## src/rtl/fp_to_int_pipe.sv

```systemverilog
// fp_to_int_pipe: two-stage pipelined float -> integer converter (fcvt.w[u].s class).
// Ports:
//   clk_i, rst_i              clock (rising edge), asynchronous active-high reset
//   in_valid_i / in_ready_o   input handshake
//   fp_i                      {sign, exponent, mantissa}
//   unsigned_i                1: unsigned target, 0: signed target
//   rm_i                      rounding mode: RNE, RTZ, RDN, RUP, RMM; undefined codes act as RTZ
//   tag_i / tag_o             sideband tag carried with each op
//   out_valid_o / out_ready_i output handshake
//   int_o, nv_o, nx_o         result, invalid flag, inexact flag
module fp_to_int_pipe #(
  parameter int EXP_W = 8,
  parameter int MAN_W = 23,
  parameter int INT_W = 32,
  parameter int TAG_W = 4
) (
  input  logic                   clk_i,
  input  logic                   rst_i,
  input  logic                   in_valid_i,
  output logic                   in_ready_o,
  input  logic [EXP_W+MAN_W:0]   fp_i,
  input  logic                   unsigned_i,
  input  logic [2:0]             rm_i,
  input  logic [TAG_W-1:0]       tag_i,
  output logic                   out_valid_o,
  input  logic                   out_ready_i,
  output logic [INT_W-1:0]       int_o,
  output logic                   nv_o,
  output logic                   nx_o,
  output logic [TAG_W-1:0]       tag_o
);

  localparam int WW = INT_W + MAN_W + 1;   // INT_W integer bits + MAN_W+1 fraction bits
  localparam int SW = $clog2(INT_W + 1);
  localparam int EW = EXP_W + 2;
  localparam logic signed [EW-1:0] BIAS    = EW'((1 << (EXP_W - 1)) - 1);
  localparam logic signed [EW-1:0] INT_LIM = EW'(INT_W);
  localparam logic signed [EW-1:0] NEG1    = '1;

  // Stage registers
  logic               s1_valid_q, s1_valid_d;
  logic               s1_special_q, s1_special_d;   // NaN, inf or exponent too large
  logic               s1_sat_pos_q, s1_sat_pos_d;   // saturation direction for specials
  logic               s1_sign_q, s1_sign_d;
  logic               s1_uns_q, s1_uns_d;
  logic [2:0]         s1_rm_q, s1_rm_d;
  logic [TAG_W-1:0]   s1_tag_q, s1_tag_d;
  logic [INT_W-1:0]   s1_int_q, s1_int_d;
  logic               s1_guard_q, s1_guard_d;
  logic               s1_sticky_q, s1_sticky_d;

  logic               s2_valid_q, s2_valid_d;
  logic [INT_W-1:0]   s2_int_q, s2_int_d;
  logic               s2_nv_q, s2_nv_d;
  logic               s2_nx_q, s2_nx_d;
  logic [TAG_W-1:0]   s2_tag_q, s2_tag_d;

  logic s1_adv, s2_adv;

  // Stage 1 decode signals
  logic                   f_sign;
  logic [EXP_W-1:0]       f_exp;
  logic [MAN_W-1:0]       f_man;
  logic signed [EW-1:0]   unb_exp;
  logic [SW-1:0]          sh;
  logic [WW-1:0]          aligned;
  logic                   d_special, d_sat_pos, d_guard, d_sticky;
  logic [INT_W-1:0]       d_int;

  // Stage 2 rounding signals
  logic                   inc, in_range, sat_pos;
  logic [INT_W:0]         mag;
  logic [INT_W-1:0]       sat_val, r_int;
  logic                   r_nv, r_nx;

  assign s2_adv     = !s2_valid_q | out_ready_i;
  assign s1_adv     = !s1_valid_q | s2_adv;
  assign in_ready_o = s1_adv;

  // Decode and align: the hidden bit lands at weight 2^unb_exp, binary point at bit MAN_W+1,
  // so bit MAN_W is the guard and everything below folds into sticky.
  always_comb begin
    f_sign    = fp_i[EXP_W+MAN_W];
    f_exp     = fp_i[EXP_W+MAN_W-1:MAN_W];
    f_man     = fp_i[MAN_W-1:0];
    unb_exp   = $signed({2'b00, f_exp}) - BIAS;
    sh        = SW'(unb_exp + 1);
    aligned   = WW'({1'b1, f_man}) << sh;
    d_special = 1'b0;
    d_sat_pos = !f_sign;
    d_int     = '0;
    d_guard   = 1'b0;
    d_sticky  = 1'b0;
    if (f_exp == '1) begin
      d_special = 1'b1;
      d_sat_pos = (f_man != '0) | !f_sign;
    end else if (f_exp == '0) begin
      d_sticky = (f_man != '0);          // subnormal: far below one half
    end else if (unb_exp >= INT_LIM) begin
      d_special = 1'b1;                  // >= 2^INT_W: out of range for every target
    end else if (unb_exp >= NEG1) begin
      d_int    = aligned[WW-1:MAN_W+1];
      d_guard  = aligned[MAN_W];
      d_sticky = |aligned[MAN_W-1:0];
    end else begin
      d_sticky = 1'b1;
    end
  end

  // Round, range check and saturate
  always_comb begin
    case (s1_rm_q)
      3'b000:  inc = s1_guard_q & (s1_sticky_q | s1_int_q[0]);
      3'b010:  inc = s1_sign_q & (s1_guard_q | s1_sticky_q);
      3'b011:  inc = !s1_sign_q & (s1_guard_q | s1_sticky_q);
      3'b100:  inc = s1_guard_q;
      default: inc = 1'b0;
    endcase
    mag = {1'b0, s1_int_q} + (INT_W+1)'(inc);
    if (s1_uns_q)
      in_range = s1_sign_q ? (mag == '0) : !mag[INT_W];
    else if (s1_sign_q)
      in_range = !mag[INT_W] && (!mag[INT_W-1] || (mag[INT_W-2:0] == '0));
    else
      in_range = (mag[INT_W:INT_W-1] == 2'b00);
    sat_pos = s1_special_q ? s1_sat_pos_q : !s1_sign_q;
    if (s1_uns_q)
      sat_val = sat_pos ? '1 : '0;
    else
      sat_val = sat_pos ? {1'b0, {(INT_W-1){1'b1}}} : {1'b1, {(INT_W-1){1'b0}}};
    if (s1_special_q || !in_range) begin
      r_int = sat_val;
      r_nv  = 1'b1;
      r_nx  = 1'b0;
    end else begin
      r_int = s1_sign_q ? (INT_W'(0) - mag[INT_W-1:0]) : mag[INT_W-1:0];
      r_nv  = 1'b0;
      r_nx  = s1_guard_q | s1_sticky_q;
    end
  end

  always_comb begin
    s1_valid_d   = s1_valid_q;
    s1_special_d = s1_special_q;
    s1_sat_pos_d = s1_sat_pos_q;
    s1_sign_d    = s1_sign_q;
    s1_uns_d     = s1_uns_q;
    s1_rm_d      = s1_rm_q;
    s1_tag_d     = s1_tag_q;
    s1_int_d     = s1_int_q;
    s1_guard_d   = s1_guard_q;
    s1_sticky_d  = s1_sticky_q;
    s2_valid_d   = s2_valid_q;
    s2_int_d     = s2_int_q;
    s2_nv_d      = s2_nv_q;
    s2_nx_d      = s2_nx_q;
    s2_tag_d     = s2_tag_q;
    if (s1_adv) begin
      s1_valid_d = in_valid_i;
      if (in_valid_i) begin
        s1_special_d = d_special;
        s1_sat_pos_d = d_sat_pos;
        s1_sign_d    = f_sign;
        s1_uns_d     = unsigned_i;
        s1_rm_d      = rm_i;
        s1_tag_d     = tag_i;
        s1_int_d     = d_int;
        s1_guard_d   = d_guard;
        s1_sticky_d  = d_sticky;
      end
    end
    if (s2_adv) begin
      s2_valid_d = s1_valid_q;
      if (s1_valid_q) begin
        s2_int_d = r_int;
        s2_nv_d  = r_nv;
        s2_nx_d  = r_nx;
        s2_tag_d = s1_tag_q;
      end
    end
  end

  always_ff @(posedge clk_i or posedge rst_i) begin
    if (rst_i) begin
      s1_valid_q   <= 1'b0;
      s1_special_q <= 1'b0;
      s1_sat_pos_q <= 1'b0;
      s1_sign_q    <= 1'b0;
      s1_uns_q     <= 1'b0;
      s1_rm_q      <= '0;
      s1_tag_q     <= '0;
      s1_int_q     <= '0;
      s1_guard_q   <= 1'b0;
      s1_sticky_q  <= 1'b0;
      s2_valid_q   <= 1'b0;
      s2_int_q     <= '0;
      s2_nv_q      <= 1'b0;
      s2_nx_q      <= 1'b0;
      s2_tag_q     <= '0;
    end else begin
      s1_valid_q   <= s1_valid_d;
      s1_special_q <= s1_special_d;
      s1_sat_pos_q <= s1_sat_pos_d;
      s1_sign_q    <= s1_sign_d;
      s1_uns_q     <= s1_uns_d;
      s1_rm_q      <= s1_rm_d;
      s1_tag_q     <= s1_tag_d;
      s1_int_q     <= s1_int_d;
      s1_guard_q   <= s1_guard_d;
      s1_sticky_q  <= s1_sticky_d;
      s2_valid_q   <= s2_valid_d;
      s2_int_q     <= s2_int_d;
      s2_nv_q      <= s2_nv_d;
      s2_nx_q      <= s2_nx_d;
      s2_tag_q     <= s2_tag_d;
    end
  end

  assign out_valid_o = s2_valid_q;
  assign int_o       = s2_int_q;
  assign nv_o        = s2_nv_q;
  assign nx_o        = s2_nx_q;
  assign tag_o       = s2_tag_q;

endmodule
```

## config.mk

```make
export PLATFORM = asap7
export DESIGN_NAME = fp_to_int_pipe
export DESIGN_NICKNAME = d
export VERILOG_FILES = /design/src/rtl/fp_to_int_pipe.sv
export SDC_FILE = /design/constraint.sdc
export NUM_CORES = 1
export LEC_CHECK = 0
export BUFFER_PORTS_ARGS = -buffer_cell BUFx3_ASAP7_75t_R
export CAP_MARGIN = 5
export CORE_ASPECT_RATIO = 0.75
export CORE_MARGIN = 1
export CORE_UTILIZATION = 35
export CORNER = TC
export DETAILED_ROUTE_END_ITERATION = 7
export PLACE_DENSITY = 0.64
export SLEW_MARGIN = 10
export SYNTH_ARGS = -nofsm -noshare
export SYNTH_HDL_FRONTEND = slang
export SYNTH_SLANG_ARGS = --single-unit
export TNS_END_PERCENT = 30
```

## constraint.sdc

```tcl
# times in ps, capacitances in fF
create_clock -name clk_i -period 890 [get_ports clk_i]
set_clock_uncertainty 10 [all_clocks]
set_input_delay 89 -clock clk_i [delete_from_list [all_inputs] [get_ports clk_i]]
set_output_delay 89 -clock clk_i [all_outputs]
set_load 1 [all_outputs]
```

### After elaboration in Yosys (flattened, before gate mapping)

Cells that the tools add are included.

| cells by class | value |
|---|---|
| muxes and demuxes | 28 |
| reduce and logical (&&, ||, !) cells | 19 |
| bitwise operators | 8 |
| $lt $le $gt $ge | 2 |
| equal/unequal tests | 4 |
| add/subtract/negate cells | 4 |
| shift operators | 1 |

Operators by type and width:

| cell | count |
|---|---|
| 32-bit two-way mux | 9 |
| 24-bit by 6-bit << shifter with 56-bit output | 1 |
| 32-bit by 1-bit adder with 33-bit output | 1 |
| 33-bit zero test | 1 |
| 1-bit by 32-bit subtractor with 32-bit output (first input constant) | 1 |
| 31-bit zero test | 1 |
| 23-bit nonzero test | 1 |
| 23-bit OR reduction | 1 |
| 1-bit two-way mux | 18 |
| 9-bit by 1-bit >= comparator with 1-bit output (second input constant) | 1 |
| 9-bit by 7-bit >= comparator with 1-bit output (second input constant) | 1 |
| 8-bit by 7-bit subtractor with 9-bit output (second input constant) | 1 |
| 8-bit equality test (second input constant) | 1 |
| 8-bit zero test | 1 |
| 1-bit zero test | 7 |
| 6-bit by 2-bit adder with 6-bit output (second input constant) | 1 |
| 3-bit by 2-bit equality test with 1-bit output (second input constant) | 2 |
| 1-bit bitwise OR | 5 |
| 1-bit case mux with 4 select lines | 1 |
| 2-bit AND reduction | 2 |
| 1-bit bitwise AND | 3 |
| 3-bit equality test (second input constant) | 1 |
| 3-bit zero test | 1 |
| 2-bit zero test | 1 |
| other kinds (2) | 3 |

| storage, ports and cells | value |
|---|---|
| flip-flop bits (word level) | 85 |
| logic and storage cells | 81 |
| bits of input ports | 44 |
| output and inout bits | 40 |

### Depth between registers and ports, before layout

| logic depth | value |
|---|---|
| word-level depth | 12 |
| depth in mapped cells | 13 |
| gate-level depth less buffers | 10 |

### Worst setup path before layout

Ideal clock, no wire load.

| timing path | value |
|---|---|
| kind | register to register |
| start point | register s1_int_q[15] |
| end point | register s2_int_q[0] (netlist: int_o[0]) |
| path slack | 350.0 ps |
| data arrival time | 502.6 ps |
| data required time | 852.6 ps |
| buffers on the path | 1 |
| library setup time | 27.4 ps |
| cell stages (with the launch flop) | 12 |
| period minus slack after synthesis | 540.0 ps |
| path through | DFFASRHQNx1 -> OR4x2 -> OR4x1 -> OR3x1 -> OR5x1 -> AOI22x1 -> AND5x1 -> AND4x2 -> AOI21x1 -> AO21x1 -> BUFx2 -> OAI22x1 |

| between the ends | value |
|---|---|
| cells in the longest elaborated chain, start to end | 9 |
| elaborated cells on any way between the ends | 14 |
| those cells by class | 1 x add/sub; 4 x mux; 9 x reduce/logical |

RTL lines:

| element | line | text |
|---|---|---|
| start, declared | 48 | `logic [INT_W-1:0] s1_int_q, s1_int_d;` |
| start signal, assigned | 208 | `s1_int_q <= s1_int_d;` |
| 32-bit by 1-bit adder with 33-bit output (*) | 119 | `mag = {1'b0, s1_int_q} + (INT_W+1)'(inc);` |
| 31-bit zero test or 1-bit zero test (tied branches) | 123 | `in_range = !mag[INT_W] && (!mag[INT_W-1] \|\| (mag[INT_W-2:0] == '0));` |
| 1-bit logical OR | 123 |  |
| 1-bit logical AND | 123 |  |
| 1-bit two-way mux | 122 | `else if (s1_sign_q)` |
| 1-bit two-way mux (*) | 120 | `if (s1_uns_q)` |
| 1-bit zero test (*) | 131 | `if (s1_special_q \|\| !in_range) begin` |
| 1-bit logical OR (*) | 131 |  |
| 32-bit two-way mux (*) | 131 |  |
| end signal, assigned | 212 | `s2_int_q <= s2_int_d;` |
| end, declared | 53 | `logic [INT_W-1:0] s2_int_q, s2_int_d;` |

Every way passes the cells marked *; elsewhere a longest branch is shown, timed or not.
A chain may end at the register's enable or synchronous reset.

### Worst setup path in the final report

| timing path | value |
|---|---|
| start point | register s1_sign_q |
| end point | register s2_int_q[17] (netlist: int_o[17]) |

| between the ends | value |
|---|---|
| cells in the longest elaborated chain, start to end | 12 |
| elaborated cells on any way between the ends | 24 |
| those cells by class | 2 x add/sub; 10 x mux; 2 x bitwise; 10 x reduce/logical |

RTL lines:

| element | line | text |
|---|---|---|
| start, declared | 44 | `logic s1_sign_q, s1_sign_d;` |
| start signal, assigned | 204 | `s1_sign_q <= s1_sign_d;` |
| parallel branches: the longest is 11 deep, another holds 32-bit by 1-bit adder with 33-bit output | -- |  |
| 32-bit two-way mux (*) | 131 |  |

Mark *: on every way between the ends.

==> metrics.txt <==
status finished clean; clock share of power between 10% and 20%; Slew Limit Fails 0; max-cap violation count 0; Routed Antenna Nets 0; H-tree lvl count 3; Worst-path clk slew between 20 and 30 ps; die area 412 um^2; setup violators final 0; Post-Syn Area between 100 and 150 um^2; antenna cells 0; Tightest Pin Transition between 200 and 250 ps; Final Hold Vio Count 0; WP data arrival around 680 ps; via count between 9k and 10k; Cells after DPL between 1k and 1.5k; via density per instance around 8.0; filler-free cell count of the finished design approximately 1.2k; io pins 84; row count 58; share of cells above drive strength 1 between 30% and 40%; drt total wl about 2.7 mm; Initial DRC Count 239; pre-CTS WS approximately 250 ps; commonest non-fill, non-tap cell in the layout AO21x1; GRT overflow 0; worst skew pair latency about 67 ps; RSZ-0062 raised after global routing false; die boundary width 23.1 um; Crit Path Class flip-flop to flip-flop; Fill cells roughly 1.7k; Port-buffer cells 83; slowest CP cell AND4x2; CTS Hold Bufs 0; Core ar. 330 um^2; TritonCTS clock tree built; synth warn 1; Crit path required time approximately 930 ps; CP Launch Type flip-flop; P_sw around 0.00017 W; Top delay family on crit path simple AND/OR/NAND/NOR gates; Multi-input gate area approximately 76 um^2; CTS Root Cell BUFx4; Initial Util a little over a third; CTS max path bufs 2; setup repair bufs after CTS 0; crit path time final 644 ps; global-route wire length before repair about 4.3 mm; Layout Nets ~1.1k; Max VDD drop 0.927 mV; P&R area growth vs syn 9.28%; f_max 1.55 GHz; Pleak 89.6 nW; synth unique cells 41; Worst slew margin ~36%; PwrDens ~3500 nW/um^2; post-CTS sizing 0; Syn Inst Count about 930; CP cell instances BUFx3 > XNOR2x1 > OR4x1 > AO21x1 > OR3x1 > AOI221x1 > AND4x2 > AND4x2 > AO21x1 > OR3x1 > OA211x2; Pint ~0.00028 W; Hold WC Path Type input port to flip-flop; drt drc 0; Seq/Total Area, Yosys 27.6%; FF/Latch Area roughly 32 um^2; setup TNS 0 ps; TritonCTS Sinks 85; critical path peak fanout 37; CP endpoint kind flip-flop; M4 wire len around 280 um; Tot GR Track Use under 10%; TritonCTS Buffers 9; final setup margin approximately 250 ps; largest net degree at the start of global routing 55; DIE HEIGHT roughly 18 um; Routed WL per cell between 2 and 2.5 um; fin crit share 72.3%; Comb power frac roughly half; vias in the first global route between 7k and 8k; post-DP HPWL 2.15 mm; CP peak stage delay roughly 65 ps; Avg Cell Area, Syn 0.126 um^2; Sw Ratio 37.9%; wire length on M2 ~1.1 mm; Seq cells post-synth 85; Buf/Inv on CP 1; share of total power in sequential cells 33.9%; M3 routed WL 1.24 mm; first-pass iteration count of the detailed router 3; GP Congestion about 0.57; most frequent cells in the layout 94 x AO21x1, 87 x BUFx3, 85 x DFFASRHQNx1, 85 x TIEHIx1, 72 x INVx1; total power 0.000444 W
## cell usage after synthesis (all sizes together)
cell / instances / share of area, %
AO21: 94 / 7.0
OA21: 68 / 5.9
MAJ: 1 / 0.11
XOR2: 15 / 2.1
OR2: 33 / 2.5
NOR3: 1 / 0.14
NOR2: 27 / 2.0
OA211: 51 / 5.1
NAND2: 66 / 4.9
OR4: 24 / 2.1
TIEHI: 1 / 0.037
AOI21: 29 / 2.9
OA22: 17 / 2.1
BUF: 72 / 4.9
OR3: 59 / 4.4
XNOR2: 40 / 5.5
INV: 73 / 2.7
AND4: 16 / 1.4
OR5: 12 / 1.2
OAI21: 17 / 1.7
NAND3: 1 / 0.14
OAI22: 25 / 3.1
AOI22: 8 / 1.0
OA31: 1 / 0.19
AOI211: 5 / 0.75
AND5: 5 / 0.50
DFFASRHQN: 85 / 28
AND3: 25 / 1.9
OA33: 1 / 0.12
AO31: 5 / 1.0
AOI221: 8 / 1.4
AND2: 46 / 3.5
## layer usage
metal / part of all wire [%] / GRT usage (%)
M7: 0 / 0
M6: 0 / 0
M5: 2.5 / 1.45
M4: 10 / 2.30
M3: 45 / 14.0
M2: 42 / 21.1
## worst reg2reg max path, stage delays in order (launching register included)
cell,delay (ps)
DFFASRHQNx1,59
BUFx3,50
XNOR2x1,38
OR4x1,59
AO21x1,53
OR3x1,51
AOI221x1,36
AND4x2,66
AND4x2,53
AO21x1,53
OR3x1,58
OA211x2,42
## kinds of logic (layout without fill, tap and decap cells)
| kind of cell | after synthesis | count (layout) | share of synthesized area [%] |
|---|---|---|---|
| other | 1 | 85 | 0.0374 |
| flip-flops | 85 | 85 | 27.6 |
| AO/OA/AOI/OAI | 329 | 329 | 32.4 |
| buffers and inverters | 145 | 176 | 7.59 |
| XOR/XNOR | 55 | 55 | 7.56 |
| AND/OR/NAND/NOR | 315 | 315 | 24.8 |
| adder cells (fa/ha/maj) | 1 | 1 | 0.112 |
## sequential cells by signal (all words and copies together), names as in the netlist, 3 cells and up
signal,flops
s1_int_q,32
int_o,32
tag_o,4
s1_rm_q,3
s1_tag_q,4
## worst paths after layout
check	end	cells past startpoint	start	slack [ps]
worst max-delay path	int_o[17]	11	s1_sign_q	246
worst min-delay path	out_valid_o	2	out_ready_i	19
worst max register to register	int_o[17]	11	s1_sign_q	246
worst min register to register	nx_o	1	nx_o	46
max in group asynchronous	s1_int_q[21]	3	rst_i	687
min in group asynchronous	tag_o[0]	2	rst_i	32
## through the flow
step	hold slack (ps)	instance area [um^2]	util, %
global route	14.7	128	38.7
global placement	47.2	126	38.2
finish	19.0	128	38.7
floorplan	45.0	121	-
CTS	17.1	128	38.7
detailed placement	47.5	126	38.2
## power groups by stage
stage                     registers (W)  logic, W  clock network, W
after floorplan                0.000146  0.000181                 0
final                          0.000150  0.000220         0.0000734
after detailed placement       0.000153  0.000220                 0
after global routing           0.000152  0.000231         0.0000781
after global placement         0.000153  0.000219                 0
after CTS                      0.000150  0.000221         0.0000741
## area by class of cell
cell class | instances | area share (%)
sequential | 85 | 25.2
timing repair buffer | 87 | 5.96
clock buffer | 12 | 1.18
multi-input combinational | 700 | 59.3
tie | 85 | 2.91
inverter | 73 | 2.51
clock inverter | 4 | 0.263
tap | 116 | 2.65
Note: power is estimated with default switching activity, not from simulation.
